===== src/rtl/lock_pkg.sv =====
// Shared types and constants for the canal lock chamber controller:
// FSM state encoding, level type and switch/request bit positions.
package lock_pkg;

  typedef enum logic [2:0] {
    IDLE,
    OUTER_OPEN,
    INNER_OPEN,
    FILL,
    DRAIN
  } lock_state_t;

  localparam int LVL_W_DEF = 7;
  typedef logic [LVL_W_DEF-1:0] level_t;

  // Door/pump requests occupy the low bits so they can be sliced as a group
  localparam int REQ_OUTER = 0;
  localparam int REQ_INNER = 1;
  localparam int REQ_FILL  = 2;
  localparam int REQ_DRAIN = 3;
  localparam int N_REQ     = 4;
  localparam int SW_ARR    = 4;
  localparam int SW_DEPT   = 5;
  localparam int N_SW      = 6;

  function automatic logic multi_req(input logic [N_REQ-1:0] r);
    return (r & (r - 1'b1)) != '0;
  endfunction

endpackage


===== src/rtl/lock_chamber_ctrl_if.sv =====
// Board-side bundle of chamber switches and indicator outputs.
// master = switch/LED board, slave = chamber controller.
interface lock_chamber_ctrl_if #(
  parameter int LVL_W = 7
);
  logic             arr_sw;
  logic             dept_sw;
  logic             toggle_outer_sw;
  logic             toggle_inner_sw;
  logic             fill_sw;
  logic             drain_sw;
  logic             arr_led;
  logic             dept_led;
  logic             toggle_outer_led;
  logic             toggle_inner_led;
  logic             filling;
  logic             draining;
  logic [LVL_W-1:0] water_level;
  logic             reject;

  modport master (
    output arr_sw, dept_sw, toggle_outer_sw, toggle_inner_sw, fill_sw, drain_sw,
    input  arr_led, dept_led, toggle_outer_led, toggle_inner_led,
           filling, draining, water_level, reject
  );

  modport slave (
    input  arr_sw, dept_sw, toggle_outer_sw, toggle_inner_sw, fill_sw, drain_sw,
    output arr_led, dept_led, toggle_outer_led, toggle_inner_led,
           filling, draining, water_level, reject
  );
endinterface


===== src/rtl/lock_rate_timer.sv =====
// Free-running pump-tick prescaler plus a rate counter that emits one step
// pulse every `div` ticks; clr zeroes and holds the rate counter.
module lock_rate_timer #(
  parameter int TICK_DIV = 50_000_000,
  parameter int RATE_W   = 4
) (
  input  logic              clk,
  input  logic              reset,
  input  logic              clr,
  input  logic [RATE_W-1:0] div,
  output logic              step
);
  localparam int PRE_W = (TICK_DIV > 1) ? $clog2(TICK_DIV) : 1;
  localparam logic [PRE_W-1:0] PRE_LAST = PRE_W'(TICK_DIV - 1);

  logic [PRE_W-1:0]  pre_q, pre_d;
  logic [RATE_W-1:0] rate_q, rate_d;
  logic              tick;

  always_comb begin
    tick   = (pre_q == PRE_LAST);
    pre_d  = tick ? '0 : pre_q + 1'b1;
    rate_d = rate_q;
    step   = 1'b0;
    if (clr) begin
      rate_d = '0;
    end else if (tick) begin
      if (rate_q >= div - 1'b1) begin
        rate_d = '0;
        step   = 1'b1;
      end else begin
        rate_d = rate_q + 1'b1;
      end
    end
  end

  always_ff @(posedge clk) begin
    if (!reset) begin
      pre_q  <= '0;
      rate_q <= '0;
    end else begin
      pre_q  <= pre_d;
      rate_q <= rate_d;
    end
  end

endmodule


===== src/rtl/lock_chamber_ctrl.sv =====
// Lock chamber controller: door interlocks, fill/drain pumping, notice LEDs.
// Optional AUTO_EQUALISE_EN: mismatched door toggle pumps toward that side.
//
// state      | meaning
// IDLE       | doors shut, pumps off
// OUTER_OPEN | outer door open
// INNER_OPEN | inner door open
// FILL       | fill pump running, level rising
// DRAIN      | drain pump running, level falling
module lock_chamber_ctrl
  import lock_pkg::*;
#(
  parameter int LVL_W       = LVL_W_DEF,
  parameter int OUTER_LVL   = 40,
  parameter int INNER_LVL   = 60,
  parameter int TOL         = 3,
  parameter int TICK_DIV    = 50_000_000,
  parameter int FILL_TICKS  = 8,
  parameter int DRAIN_TICKS = 7
) (
  input logic               clk,
  input logic               reset,
  lock_chamber_ctrl_if.slave bus
);
  localparam logic [LVL_W-1:0]    OUTER_L  = LVL_W'(OUTER_LVL);
  localparam logic [LVL_W-1:0]    INNER_L  = LVL_W'(INNER_LVL);
  localparam logic signed [LVL_W:0] TOL_S  = (LVL_W+1)'(TOL);
  localparam int RATE_MAX = (FILL_TICKS > DRAIN_TICKS) ? FILL_TICKS : DRAIN_TICKS;
  localparam int RATE_W   = $clog2(RATE_MAX + 1);

  logic [N_SW-1:0]  sw_raw, sw1_q, sw1_d, sw2_q, sw2_d, sw_edge;
  logic [N_REQ-1:0] req;
  lock_state_t      state_q, state_d;
  logic [LVL_W-1:0] level_q, level_d;
  logic arr_q, arr_d, dept_q, dept_d;
  logic door_out_q, door_out_d, door_in_q, door_in_d;
  logic fill_q, fill_d, drain_q, drain_d;
  logic reject_q, reject_d;
  logic step, pump_clr;
  logic [RATE_W-1:0] rate_div;
`ifdef AUTO_EQUALISE_EN
  logic eq_out_q, eq_out_d, eq_in_q, eq_in_d;
`endif

  function automatic logic near(input logic [LVL_W-1:0] lvl, input logic [LVL_W-1:0] tgt);
    logic signed [LVL_W:0] diff;
    diff = $signed({1'b0, lvl}) - $signed({1'b0, tgt});
    return (diff <= TOL_S) && (diff >= -TOL_S);
  endfunction

  assign sw_raw = {bus.dept_sw, bus.arr_sw, bus.drain_sw, bus.fill_sw,
                   bus.toggle_inner_sw, bus.toggle_outer_sw};

  // Rate counter only advances while pumping, so every pump start begins fresh
  assign pump_clr = !(state_q == FILL || state_q == DRAIN);
  assign rate_div = (state_q == FILL) ? RATE_W'(FILL_TICKS) : RATE_W'(DRAIN_TICKS);

  lock_rate_timer #(
    .TICK_DIV (TICK_DIV),
    .RATE_W   (RATE_W)
  ) u_rate_timer (
    .clk   (clk),
    .reset (reset),
    .clr   (pump_clr),
    .div   (rate_div),
    .step  (step)
  );

  always_comb begin
    sw1_d    = sw_raw;
    sw2_d    = sw1_q;
    sw_edge  = sw1_q & ~sw2_q;
    req      = sw_edge[N_REQ-1:0];
    state_d  = state_q;
    level_d  = level_q;
    reject_d = 1'b0;
    arr_d    = arr_q;
    dept_d   = dept_q;
`ifdef AUTO_EQUALISE_EN
    eq_out_d = eq_out_q;
    eq_in_d  = eq_in_q;
`endif
    if (multi_req(req)) begin
      reject_d = 1'b1;
    end else begin
      case (state_q)
        IDLE: begin
          if (req[REQ_OUTER]) begin
            if (near(level_q, OUTER_L)) state_d = OUTER_OPEN;
            else begin
`ifdef AUTO_EQUALISE_EN
              eq_out_d = 1'b1;
              state_d  = (level_q > OUTER_L) ? DRAIN : FILL;
`else
              reject_d = 1'b1;
`endif
            end
          end else if (req[REQ_INNER]) begin
            if (near(level_q, INNER_L)) state_d = INNER_OPEN;
            else begin
`ifdef AUTO_EQUALISE_EN
              eq_in_d = 1'b1;
              state_d = (level_q > INNER_L) ? DRAIN : FILL;
`else
              reject_d = 1'b1;
`endif
            end
          end else if (req[REQ_FILL]) begin
            if (level_q < INNER_L) state_d = FILL;
            else reject_d = 1'b1;
          end else if (req[REQ_DRAIN]) begin
            if (level_q > OUTER_L) state_d = DRAIN;
            else reject_d = 1'b1;
          end
        end
        OUTER_OPEN: begin
          if (req[REQ_OUTER]) state_d = IDLE;
          else if (|req) reject_d = 1'b1;
        end
        INNER_OPEN: begin
          if (req[REQ_INNER]) state_d = IDLE;
          else if (|req) reject_d = 1'b1;
        end
        FILL: begin
          if (|req) begin
`ifdef AUTO_EQUALISE_EN
            if (eq_out_q || eq_in_q) begin
              state_d  = IDLE;
              reject_d = 1'b1;
            end else
`endif
            if (req[REQ_FILL]) state_d = IDLE;
            else reject_d = 1'b1;
          end else if (step) begin
            level_d = level_q + 1'b1;
            if (level_d == INNER_L) state_d = IDLE;
`ifdef AUTO_EQUALISE_EN
            if (eq_out_q && near(level_d, OUTER_L)) state_d = OUTER_OPEN;
            if (eq_in_q && near(level_d, INNER_L)) state_d = INNER_OPEN;
`endif
          end
        end
        DRAIN: begin
          if (|req) begin
`ifdef AUTO_EQUALISE_EN
            if (eq_out_q || eq_in_q) begin
              state_d  = IDLE;
              reject_d = 1'b1;
            end else
`endif
            if (req[REQ_DRAIN]) state_d = IDLE;
            else reject_d = 1'b1;
          end else if (step) begin
            level_d = level_q - 1'b1;
            if (level_d == OUTER_L) state_d = IDLE;
`ifdef AUTO_EQUALISE_EN
            if (eq_out_q && near(level_d, OUTER_L)) state_d = OUTER_OPEN;
            if (eq_in_q && near(level_d, INNER_L)) state_d = INNER_OPEN;
`endif
          end
        end
        default: state_d = IDLE;
      endcase
    end
`ifdef AUTO_EQUALISE_EN
    if (state_d != FILL && state_d != DRAIN) begin
      eq_out_d = 1'b0;
      eq_in_d  = 1'b0;
    end
`endif
    // Notice clear on door entry, but a same-cycle notice edge wins
    if (state_d == OUTER_OPEN && state_q != OUTER_OPEN) arr_d = 1'b0;
    if (state_d == INNER_OPEN && state_q != INNER_OPEN) dept_d = 1'b0;
    if (sw_edge[SW_ARR])  arr_d  = 1'b1;
    if (sw_edge[SW_DEPT]) dept_d = 1'b1;
    door_out_d = (state_d == OUTER_OPEN);
    door_in_d  = (state_d == INNER_OPEN);
    fill_d     = (state_d == FILL);
    drain_d    = (state_d == DRAIN);
  end

  always_ff @(posedge clk) begin
    if (!reset) begin
      sw1_q      <= '0;
      sw2_q      <= '0;
      state_q    <= IDLE;
      level_q    <= OUTER_L;
      arr_q      <= 1'b0;
      dept_q     <= 1'b0;
      door_out_q <= 1'b0;
      door_in_q  <= 1'b0;
      fill_q     <= 1'b0;
      drain_q    <= 1'b0;
      reject_q   <= 1'b0;
`ifdef AUTO_EQUALISE_EN
      eq_out_q   <= 1'b0;
      eq_in_q    <= 1'b0;
`endif
    end else begin
      sw1_q      <= sw1_d;
      sw2_q      <= sw2_d;
      state_q    <= state_d;
      level_q    <= level_d;
      arr_q      <= arr_d;
      dept_q     <= dept_d;
      door_out_q <= door_out_d;
      door_in_q  <= door_in_d;
      fill_q     <= fill_d;
      drain_q    <= drain_d;
      reject_q   <= reject_d;
`ifdef AUTO_EQUALISE_EN
      eq_out_q   <= eq_out_d;
      eq_in_q    <= eq_in_d;
`endif
    end
  end

  assign bus.arr_led          = arr_q;
  assign bus.dept_led         = dept_q;
  assign bus.toggle_outer_led = door_out_q;
  assign bus.toggle_inner_led = door_in_q;
  assign bus.filling          = fill_q;
  assign bus.draining         = drain_q;
  assign bus.water_level      = level_q;
  assign bus.reject           = reject_q;

endmodule


===== src/flat_wrapper.sv =====
// flat-port wrapper written by rule: the top's interface ports become plain ports
module lock_chamber_ctrl_flat import lock_pkg::*;
#(
  parameter int LVL_W       = LVL_W_DEF,
  parameter int OUTER_LVL   = 40,
  parameter int INNER_LVL   = 60,
  parameter int TOL         = 3,
  parameter int TICK_DIV    = 50_000_000,
  parameter int FILL_TICKS  = 8,
  parameter int DRAIN_TICKS = 7
)
  (clk, reset, bus_arr_sw, bus_dept_sw, bus_toggle_outer_sw, bus_toggle_inner_sw, bus_fill_sw, bus_drain_sw, bus_arr_led, bus_dept_led, bus_toggle_outer_led, bus_toggle_inner_led, bus_filling, bus_draining, bus_water_level, bus_reject);
  lock_chamber_ctrl_if #(.LVL_W(LVL_W)) bus_i ();
  input logic clk;
  input logic reset;
  input wire logic [$bits(bus_i.arr_sw)-1:0] bus_arr_sw;
  input wire logic [$bits(bus_i.dept_sw)-1:0] bus_dept_sw;
  input wire logic [$bits(bus_i.toggle_outer_sw)-1:0] bus_toggle_outer_sw;
  input wire logic [$bits(bus_i.toggle_inner_sw)-1:0] bus_toggle_inner_sw;
  input wire logic [$bits(bus_i.fill_sw)-1:0] bus_fill_sw;
  input wire logic [$bits(bus_i.drain_sw)-1:0] bus_drain_sw;
  output wire logic [$bits(bus_i.arr_led)-1:0] bus_arr_led;
  output wire logic [$bits(bus_i.dept_led)-1:0] bus_dept_led;
  output wire logic [$bits(bus_i.toggle_outer_led)-1:0] bus_toggle_outer_led;
  output wire logic [$bits(bus_i.toggle_inner_led)-1:0] bus_toggle_inner_led;
  output wire logic [$bits(bus_i.filling)-1:0] bus_filling;
  output wire logic [$bits(bus_i.draining)-1:0] bus_draining;
  output wire logic [$bits(bus_i.water_level)-1:0] bus_water_level;
  output wire logic [$bits(bus_i.reject)-1:0] bus_reject;
  assign bus_i.arr_sw = bus_arr_sw;
  assign bus_i.dept_sw = bus_dept_sw;
  assign bus_i.toggle_outer_sw = bus_toggle_outer_sw;
  assign bus_i.toggle_inner_sw = bus_toggle_inner_sw;
  assign bus_i.fill_sw = bus_fill_sw;
  assign bus_i.drain_sw = bus_drain_sw;
  assign bus_arr_led = bus_i.arr_led;
  assign bus_dept_led = bus_i.dept_led;
  assign bus_toggle_outer_led = bus_i.toggle_outer_led;
  assign bus_toggle_inner_led = bus_i.toggle_inner_led;
  assign bus_filling = bus_i.filling;
  assign bus_draining = bus_i.draining;
  assign bus_water_level = bus_i.water_level;
  assign bus_reject = bus_i.reject;
  lock_chamber_ctrl #(.LVL_W(LVL_W), .OUTER_LVL(OUTER_LVL), .INNER_LVL(INNER_LVL), .TOL(TOL), .TICK_DIV(TICK_DIV), .FILL_TICKS(FILL_TICKS), .DRAIN_TICKS(DRAIN_TICKS)) u_core (.clk(clk), .reset(reset), .bus(bus_i));
endmodule

===== config.mk =====
export PLATFORM = ihp-sg13g2
export DESIGN_NAME = lock_chamber_ctrl_flat
export DESIGN_NICKNAME = d
export VERILOG_FILES = /design/src/rtl/lock_pkg.sv /design/src/rtl/lock_chamber_ctrl_if.sv /design/src/rtl/lock_rate_timer.sv /design/src/rtl/lock_chamber_ctrl.sv /design/src/flat_wrapper.sv
export SDC_FILE = /design/constraint.sdc
export NUM_CORES = 1
export LEC_CHECK = 0
export BUFFER_PORTS_ARGS = -buffer_cell sg13g2_buf_2
export CAP_MARGIN = 20
export CORE_MARGIN = 22
export CORE_UTILIZATION = 40
export DETAILED_ROUTE_END_ITERATION = 8
export SLEW_MARGIN = 20
export SYNTH_ARGS = -nofsm -noshare
export SYNTH_HDL_FRONTEND = slang
export SYNTH_SLANG_ARGS = --single-unit

===== constraint.sdc =====
create_clock -name clk -period 1.5 [get_ports clk]
set_input_delay 0.15 -clock clk [delete_from_list [all_inputs] [get_ports clk]]
set_output_delay 0.15 -clock clk [all_outputs]
set_load 0.02 [all_outputs]

==> results of run 1 <==
-- per-stage QoR --
| stage | setup TNS (ns) | cell area, sq um |
|---|---|---|
| 2_1_floorplan | 0 | 6035 |
| 3_3_place_gp | 0 | 6354 |
| 3_5_place_dp | 0 | 6354 |
| 4_1_cts | 0 | 6878 |
| 5_1_grt | -0.05006 | 7005 |
| 6_report | 0 | 7005 |
-- what timing repair did --
action / CTS / global route
setup buffers: 0 / 10
hold buffers: 6 / 0
pin swaps: 1 / 10
hold endpoints to repair: 6 / 0
endpoints found under the setup margin: 3 / 30
resized for setup: 1 / 13
-- power by group --
part / switching, mW / internal [mW] / total (mW)
Clock: 0.465 / 0.813 / 1.28
Combinational: 0.123 / 0.0825 / 0.206
Sequential: 0.0176 / 2.13 / 2.15
-- metal layers --
metal,global-route usage (%),wire (um),vias to the layer above
Metal1,-,-,1437
Metal4,0.08694,614,0
Metal2,14.14,5439,1193
Metal3,7.533,3830,100
Metal5,0,0,-
-- kinds of logic after synthesis --
family,synth area share (%)
compound gates,8.970
xor+xnor,8.005
buf+inv,3.099
flops,50.55
mux,0.3228
other cells,0.1291
simple gates,28.92
-- placed cells by master (no fill, tap or decap), types with 3 or more instances in the layout --
cell	n
tiehi	58
dlygate4sd3_1	6
nor2_1	42
a22oi_1	5
or2_1	4
a21oi_1	11
inv_1	17
xor2_1	18
buf_8	17
dfrbpq_1	54
and4_1	6
nor4_1	4
nor2b_2	3
a21o_1	4
buf_1	38
xnor2_1	13
nand4_1	15
buf_2	25
a221oi_1	10
nor3_1	7
dfrbpq_2	4
or3_1	4
nor2b_1	10
and3_1	4
o21ai_1	17
nand3_1	15
nand2_1	22
nand2b_1	6
and2_1	20
-- critical path: cells and delay by family, from the launching register on --
kind,cells,cell delay (ns)
and+or+nand+nor,4,0.70
AOI/OAI and AO/OA,2,0.24
buffers and inverters,1,0.11
DFF,1,0.26
-- flip-flops by register name (all words and copies together), names as in the netlist --
name,cells
u_core.u_rate_timer.pre_q,26
u_core.bus.water_level,7
u_core.sw1_q,6
u_core.sw2_q,6
u_core.state_q,3
u_core.u_rate_timer.rate_q,3
u_core.bus.arr_led,1
u_core.bus.dept_led,1
u_core.bus.draining,1
u_core.bus.filling,1
u_core.bus.reject,1
u_core.bus.toggle_inner_led,1
u_core.bus.toggle_outer_led,1
-- cells in the mapped netlist, drive strengths merged --
cell,instances,area (sq um)
nand3b,2,25.40
nand3,15,136.1
nand2,23,170.6
dfrbpq,58,2841
xor2,18,261.3
nor2b,13,117.9
nor4,6,87.09
xnor2,13,188.7
a221oi,10,145.2
and3,4,50.80
and2,21,190.5
a21oi,11,99.79
a21o,4,50.80
nor3,8,72.58
or4,2,29.03
tiehi,1,7.258
or2,4,36.29
a22oi,5,54.24
nand2b,7,63.50
mux2,1,18.14
nand4,15,163.3
and4,8,116.1
buf,13,114.3
o21ai,17,154.2
inv,11,59.88
nor2,43,315.7
or3,4,50.80
-- final timing paths --
check	from	to	depth (start not counted)
min	reset	u_core.bus.water_level[5]	2
max	u_core.state_q[1]	u_core.bus.toggle_outer_led	7
max reg2reg	u_core.state_q[1]	u_core.bus.toggle_outer_led	7
min reg2reg	u_core.sw1_q[4]	u_core.sw2_q[4]	1
-- area by class of cell --
type / count / area, sq um
Fill cell: 818 / 6831
Sequential cell: 58 / 2849
Multi-Input combinational cell: 254 / 2627
Timing Repair Buffer: 70 / 624.2
Tie cell: 58 / 420.9
Clock buffer: 17 / 391.9
Inverter: 11 / 59.88
Clock inverter: 6 / 32.66
==> flow_metrics.tcl, run 1 <==
set metrics [dict create \
    grt_usage_pct 5.235 \
    netlist_instances 337 \
    finalWorstSetupSlack_ns 0.08167 \
    die_x_um 162.5 \
    max_freq_ghz 0.7051 \
    wirelength_um 9885 \
    worst_slew_pin_slew_ns 0.2853 \
    hold_viol_final 0 \
    dieArea_sq_um 26420 \
    timing.final.crit_share_pct 94.56 \
    worstSetupEndpointType "flip-flop" \
    clock_latency_ns 0.33 \
    min_path_type "in -> reg" \
    dp.cells 435 \
    outcome "finished, violations left" \
    nets 478 \
    antenna_left 0 \
    cts.path.max_buffers 2 \
    violations "fanout limit" \
    drc 0 \
    first_global_vias 2688 \
    slowest_delay_ns 0.26 \
    antenna_found_initial 0 \
    yosysWarnings 1 \
    drtIter0Drc 140 \
    clk_pin_slew_ns 0.03 \
    drive_gt1_share_pct 12.45 \
    h-tree-depth 4 \
    start_util_pct 40.62 \
    cts_tree "done" \
    worstPathCellList "nor2b_2 -> a22oi_1 -> or4_1 -> o21ai_1 -> and2_1 -> buf_1 -> and4_1" \
    vias_per_cell 5.759 \
    clock-skew-final_ns 0.003385 \
    ios 22 \
    required_ns 1.70 \
    p_leak_nw 454.6 \
    final_cells 474 \
    synth_area_per_cell_sq_um 16.68 \
    synth_cell_types 32 \
    fin_util_pct 50.63 \
    grt_pass1_wl_um 15780 \
    grt.overflow.total 0 \
    areaGrowthSynthToFinish_pct 24.63 \
    ys_seq_elements 58 \
    arrival_ns 1.62 \
    drv_slew 0 \
    regToRegSetupSlack_ns 0.08 \
    n_tap_cell 0 \
    setup.worst_path.start_class "flip-flop" \
    dp_hpwl_um 7283 \
    finalPower_mw 3.636 \
    cts_sinks 58 \
    maxCapViolations 0 \
    cts_made_buffers 17 \
    io_buffers 21 \
    final.min_clock_period_ns 1.418 \
    ir_worst_vdd_v 0.008407 \
    cts-root-buf "buf_4" \
    timing.hold.ws_ns 0.04678 \
    drv_fanout 1 \
    slowest_stage "dfrbpq_1" \
    rows 31 \
    power_density_nw_per_um2 519.0 \
    antenna_cells 0 \
    gp_congestion 0.4591 \
    core_sq_um 13840 \
    place_ws_ns 0.03937 \
    grt_start_max_net_pins 17 \
    setup_viol 0 \
    die_y_um 162.5 \
    relSlewSlack_pct 88.62 \
    drt_first_pass_iters 4 \
    path_class "reg -> reg" \
    wl_per_cell_um 20.85 \
    netlist_area_sq_um 5621 \
    path_max_fanout 8 \
    yosysSeqAreaShare_pct 50.55 \
    via_count 2730 \
]
(Power assumes the default switching activity.)
==> run 2, diff against run 1 <==
- REMOVE_ABC_BUFFERS: not set -> 1
==> flow_metrics.tcl, run 2 (same netlist as run 1, synthesis figures left out) <==
set metrics [dict create \
    regMostFlops "u_core.u_rate_timer.pre_q" \
    fillers 834 \
    worst_slew_pin_slew_ns 0.2541 \
    setup.worst_path.start_class "flip-flop" \
    arrival_ns 1.62 \
    cts_sinks 58 \
    antenna_left 0 \
    dieArea_sq_um 26420 \
    largest_reg_flops 26 \
    required_ns 1.71 \
    final_cell_mix "58 x dfrbpq_1, 58 x tiehi, 42 x nor2_1" \
    timing.final.crit_share_pct 94.22 \
    cts.path.max_buffers 2 \
    fin_area_sq_um 6884 \
    wl_per_cell_um 19.99 \
    min_path_type "in -> reg" \
    rsz0062_at_grt "no" \
    drv_slew 0 \
    slowest_delay_ns 0.23 \
    holdPathEnd "u_core.bus.water_level[5]" \
    ios 22 \
    power_density_nw_per_um2 523.2 \
    violations "fanout limit" \
    die_y_um 162.5 \
    p_leak_nw 457.7 \
    ir_worst_vdd_v 0.007012 \
    drv_fanout 1 \
    outcome "finished, violations left" \
    drt_first_pass_iters 4 \
    slowest_stage "dfrbpq_1" \
    maxCapViolations 0 \
    path_class "reg -> reg" \
    grt_usage_pct 4.993 \
    nets 466 \
    grt_start_max_net_pins 17 \
    path_max_fanout 6 \
    place_area_sq_um 6330 \
    hold_depth 2 \
    drtIter0Drc 123 \
    first_global_vias 2560 \
    clk_pin_slew_ns 0.03 \
    wl_metal4_um 140 \
    relSlewSlack_pct 89.87 \
    grt.overflow.total 0 \
    worstSetupEndpointType "flip-flop" \
    antenna_found_initial 0 \
    r2r-start "u_core.state_q[1]" \
    wl_metal3_um 3857 \
    final_cells 462 \
    cts_made_buffers 17 \
    regToRegSetupSlack_ns 0.09 \
    gp_congestion 0.4720 \
    cts-root-buf "buf_4" \
    hold_viol_final 0 \
    core_sq_um 13840 \
    setup_viol 0 \
    wirelength_um 9234 \
    drive_gt1_share_pct 10.82 \
    clock-skew-final_ns 0.004970 \
    n_tap_cell 0 \
    dp_hpwl_um 7144 \
    start_util_pct 40.62 \
    max_freq_ghz 0.7075 \
    hold_path_startpoint "reset" \
    die_x_um 162.5 \
    finalPower_mw 3.601 \
    wirelength_metal2_um 5236 \
    grt_pass1_wl_um 15030 \
    areaGrowthSynthToFinish_pct 22.47 \
    dp.cells 432 \
    r2r_cells 6 \
    tns_ns 0 \
    antenna_cells 0 \
    vias_per_cell 5.511 \
    via_count 2546 \
    final.min_clock_period_ns 1.413 \
    clock_latency_ns 0.33 \
    cts_tree "done" \
    io_buffers 21 \
    reg2reg_to "u_core.bus.draining" \
    worstPathCellList "nor2_1 -> a22oi_1 -> or4_1 -> o21ai_1 -> and3_1 -> and4_1" \
    drc 0 \
    h-tree-depth 4 \
    rows 31 \
]
[run 2: cell count changes in the layout (fill, tap and decap cells not counted), sizes merged]
cell,before,now
buf,81,69
[run 2: through the flow]
stage	hold slack, ns	util (%)	setup WS (ns)
final	0.06712	49.75	0.08663
after global routing	0.04569	49.75	0.003220
after detailed placement	0.2620	45.75	0.05037
after CTS	0.05796	49.53	0.03644
after global placement	0.2568	45.75	0.09184
after floorplan	0.2307	-	0.1293
[run 2: layer usage]
metal   track usage (%)  part of all wire, %  vias to the layer above
Metal5                0                    0                        -
Metal4                0                  1.5                        0
Metal3            7.334                   42                       33
Metal2            13.37                   57                     1100
Metal1                -                    -                     1413
[run 2: critical path: cells and delay by family, from the launching register on]
family,cells,cell delay [ns]
AO/OA/AOI/OAI,2,0.33
flip-flops,1,0.23
AND/OR/NAND/NOR,4,0.74
[run 2: final cells by class]
cell class / instances / area (sq um) / share of cell area (%)
inverters: 11 / 59.88 / 0.8698
multi-input cells: 254 / 2622 / 38.09
flip-flops and latches: 58 / 2841 / 41.28
repair buffers: 58 / 515.3 / 7.486
tie cells: 58 / 420.9 / 6.115
clock inverters: 6 / 32.66 / 0.4744
clock buffers: 17 / 391.9 / 5.693
[run 2: worst max path at each step]
stage / startpoint / endpoint / slack, ns / depth (start not counted)
global route: u_core.state_q[1] / u_core.bus.water_level[5] / 0.003 / 7
CTS: u_core.u_rate_timer.pre_q[0] / u_core.u_rate_timer.pre_q[23] / 0.04 / 7
floorplan: u_core.u_rate_timer.pre_q[0] / u_core.bus.arr_led / 0.13 / 6
finish: u_core.state_q[1] / u_core.bus.draining / 0.09 / 6
detailed placement: u_core.u_rate_timer.pre_q[0] / u_core.u_rate_timer.pre_q[23] / 0.05 / 7
global placement: u_core.u_rate_timer.pre_q[15] / u_core.bus.arr_led / 0.09 / 7
[run 2: power by group]
group          internal (mW)  switching (mW)  total [mW]
combinational         0.0815           0.119       0.201
clock                  0.813           0.436        1.25
sequential              2.13          0.0184        2.15
total                   3.03           0.573        3.60
[run 2: repair_timing]
item | CTS | global route
resized for setup | 0 | 7
setup buffers | 0 | 1
hold buffers | 6 | 0
endpoints found under the setup margin | 0 | 17
hold endpoints to repair | 6 | 0
==> run 3, diff against run 2 <==
- CELL_PAD_IN_SITES_DETAIL_PLACEMENT: not set -> 0
- CELL_PAD_IN_SITES_GLOBAL_PLACEMENT: not set -> 2
- CORE_MARGIN: 22 -> not set
- PLACE_DENSITY_LB_ADDON: not set -> 0.1
==> flow_metrics.tcl, run 3 (same netlist as run 1, synthesis figures left out) <==
set metrics [dict create \
    regMostFlops "u_core.u_rate_timer.pre_q" \
    rsz0062_at_grt "yes" \
    place_ws_ns -0.009150 \
    grt.overflow.total 0 \
    swShare_pct 16.65 \
    ir_worst_vdd_v 0.007521 \
    clk_pin_slew_ns 0.03 \
    die_y_um 153.5 \
    setup_viol 0 \
    place_area_sq_um 6436 \
    areaGrowthSynthToFinish_pct 25.76 \
    antenna_left 0 \
    drt_first_pass_iters 4 \
    nets 489 \
    drive_gt1_share_pct 11.34 \
    final_cell_mix "58 x dfrbpq_1, 58 x tiehi, 48 x buf_1" \
    io_buffers 21 \
    p_leak_nw 420.8 \
    worst_slew_pin_slew_ns 0.2490 \
    required_ns 1.71 \
    min_path_type "in -> reg" \
    die_x_um 153.5 \
    path_class "reg -> reg" \
    relSlewSlack_pct 90.07 \
    hold_viol_final 0 \
    fillers 795 \
    maxCapViolations 0 \
    dp.cells 446 \
    grt_usage_pct 6.206 \
    timing.final.crit_share_pct 94.95 \
    antenna_cells 0 \
    drtIter0Drc 160 \
    fin_util_pct 52.79 \
    rows 30 \
    vias_per_cell 5.505 \
    final.min_clock_period_ns 1.424 \
    dp_hpwl_um 7630 \
    p_int_mw 3.038 \
    final_cells 485 \
    fin_area_sq_um 7069 \
    slowest_stage "dfrbpq_1" \
    largest_reg_flops 26 \
    clock-skew-final_ns 0.004208 \
    cts_tree "done" \
    wirelength_um 9888 \
    critPathBufInv 0 \
    worstSetupEndpointType "flip-flop" \
    worstPathCellList "nor2b_1 -> nand4_1 -> or4_1 -> o21ai_1 -> and3_1 -> and4_1" \
    violations "fanout limit" \
    cts_sinks 58 \
    power.share.clock_pct 35.0 \
    cts_made_buffers 17 \
    finalWorstSetupSlack_ns 0.07578 \
    grt_start_max_net_pins 17 \
    clock_latency_ns 0.33 \
    core_sq_um 13390 \
    setup.worst_path.start_class "flip-flop" \
    outcome "finished, violations left" \
    start_util_pct 41.98 \
    antenna_found_initial 0 \
    switchingPower_mw 0.6071 \
    ios 22 \
    cts.path.max_buffers 2 \
    drv_fanout 1 \
    power_frac_seq_pct 59.0 \
    slowest_delay_ns 0.24 \
    h-tree-depth 4 \
    n_tap_cell 0 \
    arrival_ns 1.64 \
    path_max_fanout 6 \
    cts-root-buf "buf_4" \
    dieArea_sq_um 23580 \
    drc 0 \
    grt_pass1_wl_um 16680 \
    wl_per_cell_um 20.39 \
    p_comb_share_pct 6.0 \
    first_global_vias 2757 \
    drv_slew 0 \
    timing.hold.ws_ns 0.1237 \
    crit_family "simple AND/OR/NAND/NOR gates" \
    via_count 2670 \
    power_density_nw_per_um2 515.7 \
    gp_congestion 0.4638 \
    max_freq_ghz 0.7021 \
]
==> run 3: cell count changes in the layout (fill, tap and decap cells not counted), sizes merged <==
cell,previous run,this run
buf,69,92
==> run 3: power by group through the flow <==
stage               clock (mW)  combinational [mW]  sequential, mW
floorplan                    0               0.115            2.18
global placement             0               0.203            2.17
detailed placement           0               0.202            2.17
CTS                       1.31               0.214            2.15
global route              1.40               0.246            2.15
finish                    1.28               0.220            2.15
==> run 3: per-layer routing <==
layer / wire [um] / vias up / track usage (%)
Metal5: 0 / - / 0
Metal4: 387 / 2 / 0.1742
Metal1: - / 1458 / -
Metal2: 5510 / 1153 / 16.67
Metal3: 3989 / 57 / 8.942
==> run 3: repair_timing <==
item	4_1_cts	5_1_grt
hold buffers	6	0
endpoints found under the hold margin	6	0
endpoints found under the setup margin	1	18
pin swaps	1	10
resized for setup	0	11
setup buffers	2	8
==> run 3: final timing paths <==
check	slack [ns]	depth (start not counted)	to	start
max	0.08	6	u_core.bus.draining	u_core.bus.water_level[0]
min	0.12	3	u_core.u_rate_timer.pre_q[7]	reset
max reg2reg	0.08	6	u_core.bus.draining	u_core.bus.water_level[0]
min reg2reg	0.27	1	u_core.sw2_q[5]	u_core.sw1_q[5]
==> run 3: area by class of cell <==
| type | instances | area (sq um) | area share, % |
|---|---|---|---|
| clock buffers | 17 | 391.9 | 5.544 |
| multi-input cells | 254 | 2625 | 37.14 |
| clock inverters | 6 | 32.66 | 0.4620 |
| inverters | 11 | 59.88 | 0.8470 |
| tie cells | 58 | 420.9 | 5.955 |
| flip-flops and latches | 58 | 2841 | 40.20 |
| repair buffers | 81 | 696.7 | 9.856 |
==> run 3: worst reg2reg max path, stage by stage (launching register included) <==
cell	delay, ns
dfrbpq_1	0.24
nor2b_1	0.19
nand4_1	0.17
or4_1	0.19
o21ai_1	0.17
and3_1	0.18
and4_1	0.16
==> run 3: per-stage QoR <==
step                power, mW   TNS [ns]
floorplan               2.292          0
detailed placement      2.371  -0.009150
finish                  3.646          0
global route            3.796   -0.08971
CTS                     3.677          0
global placement        2.372  -0.009457
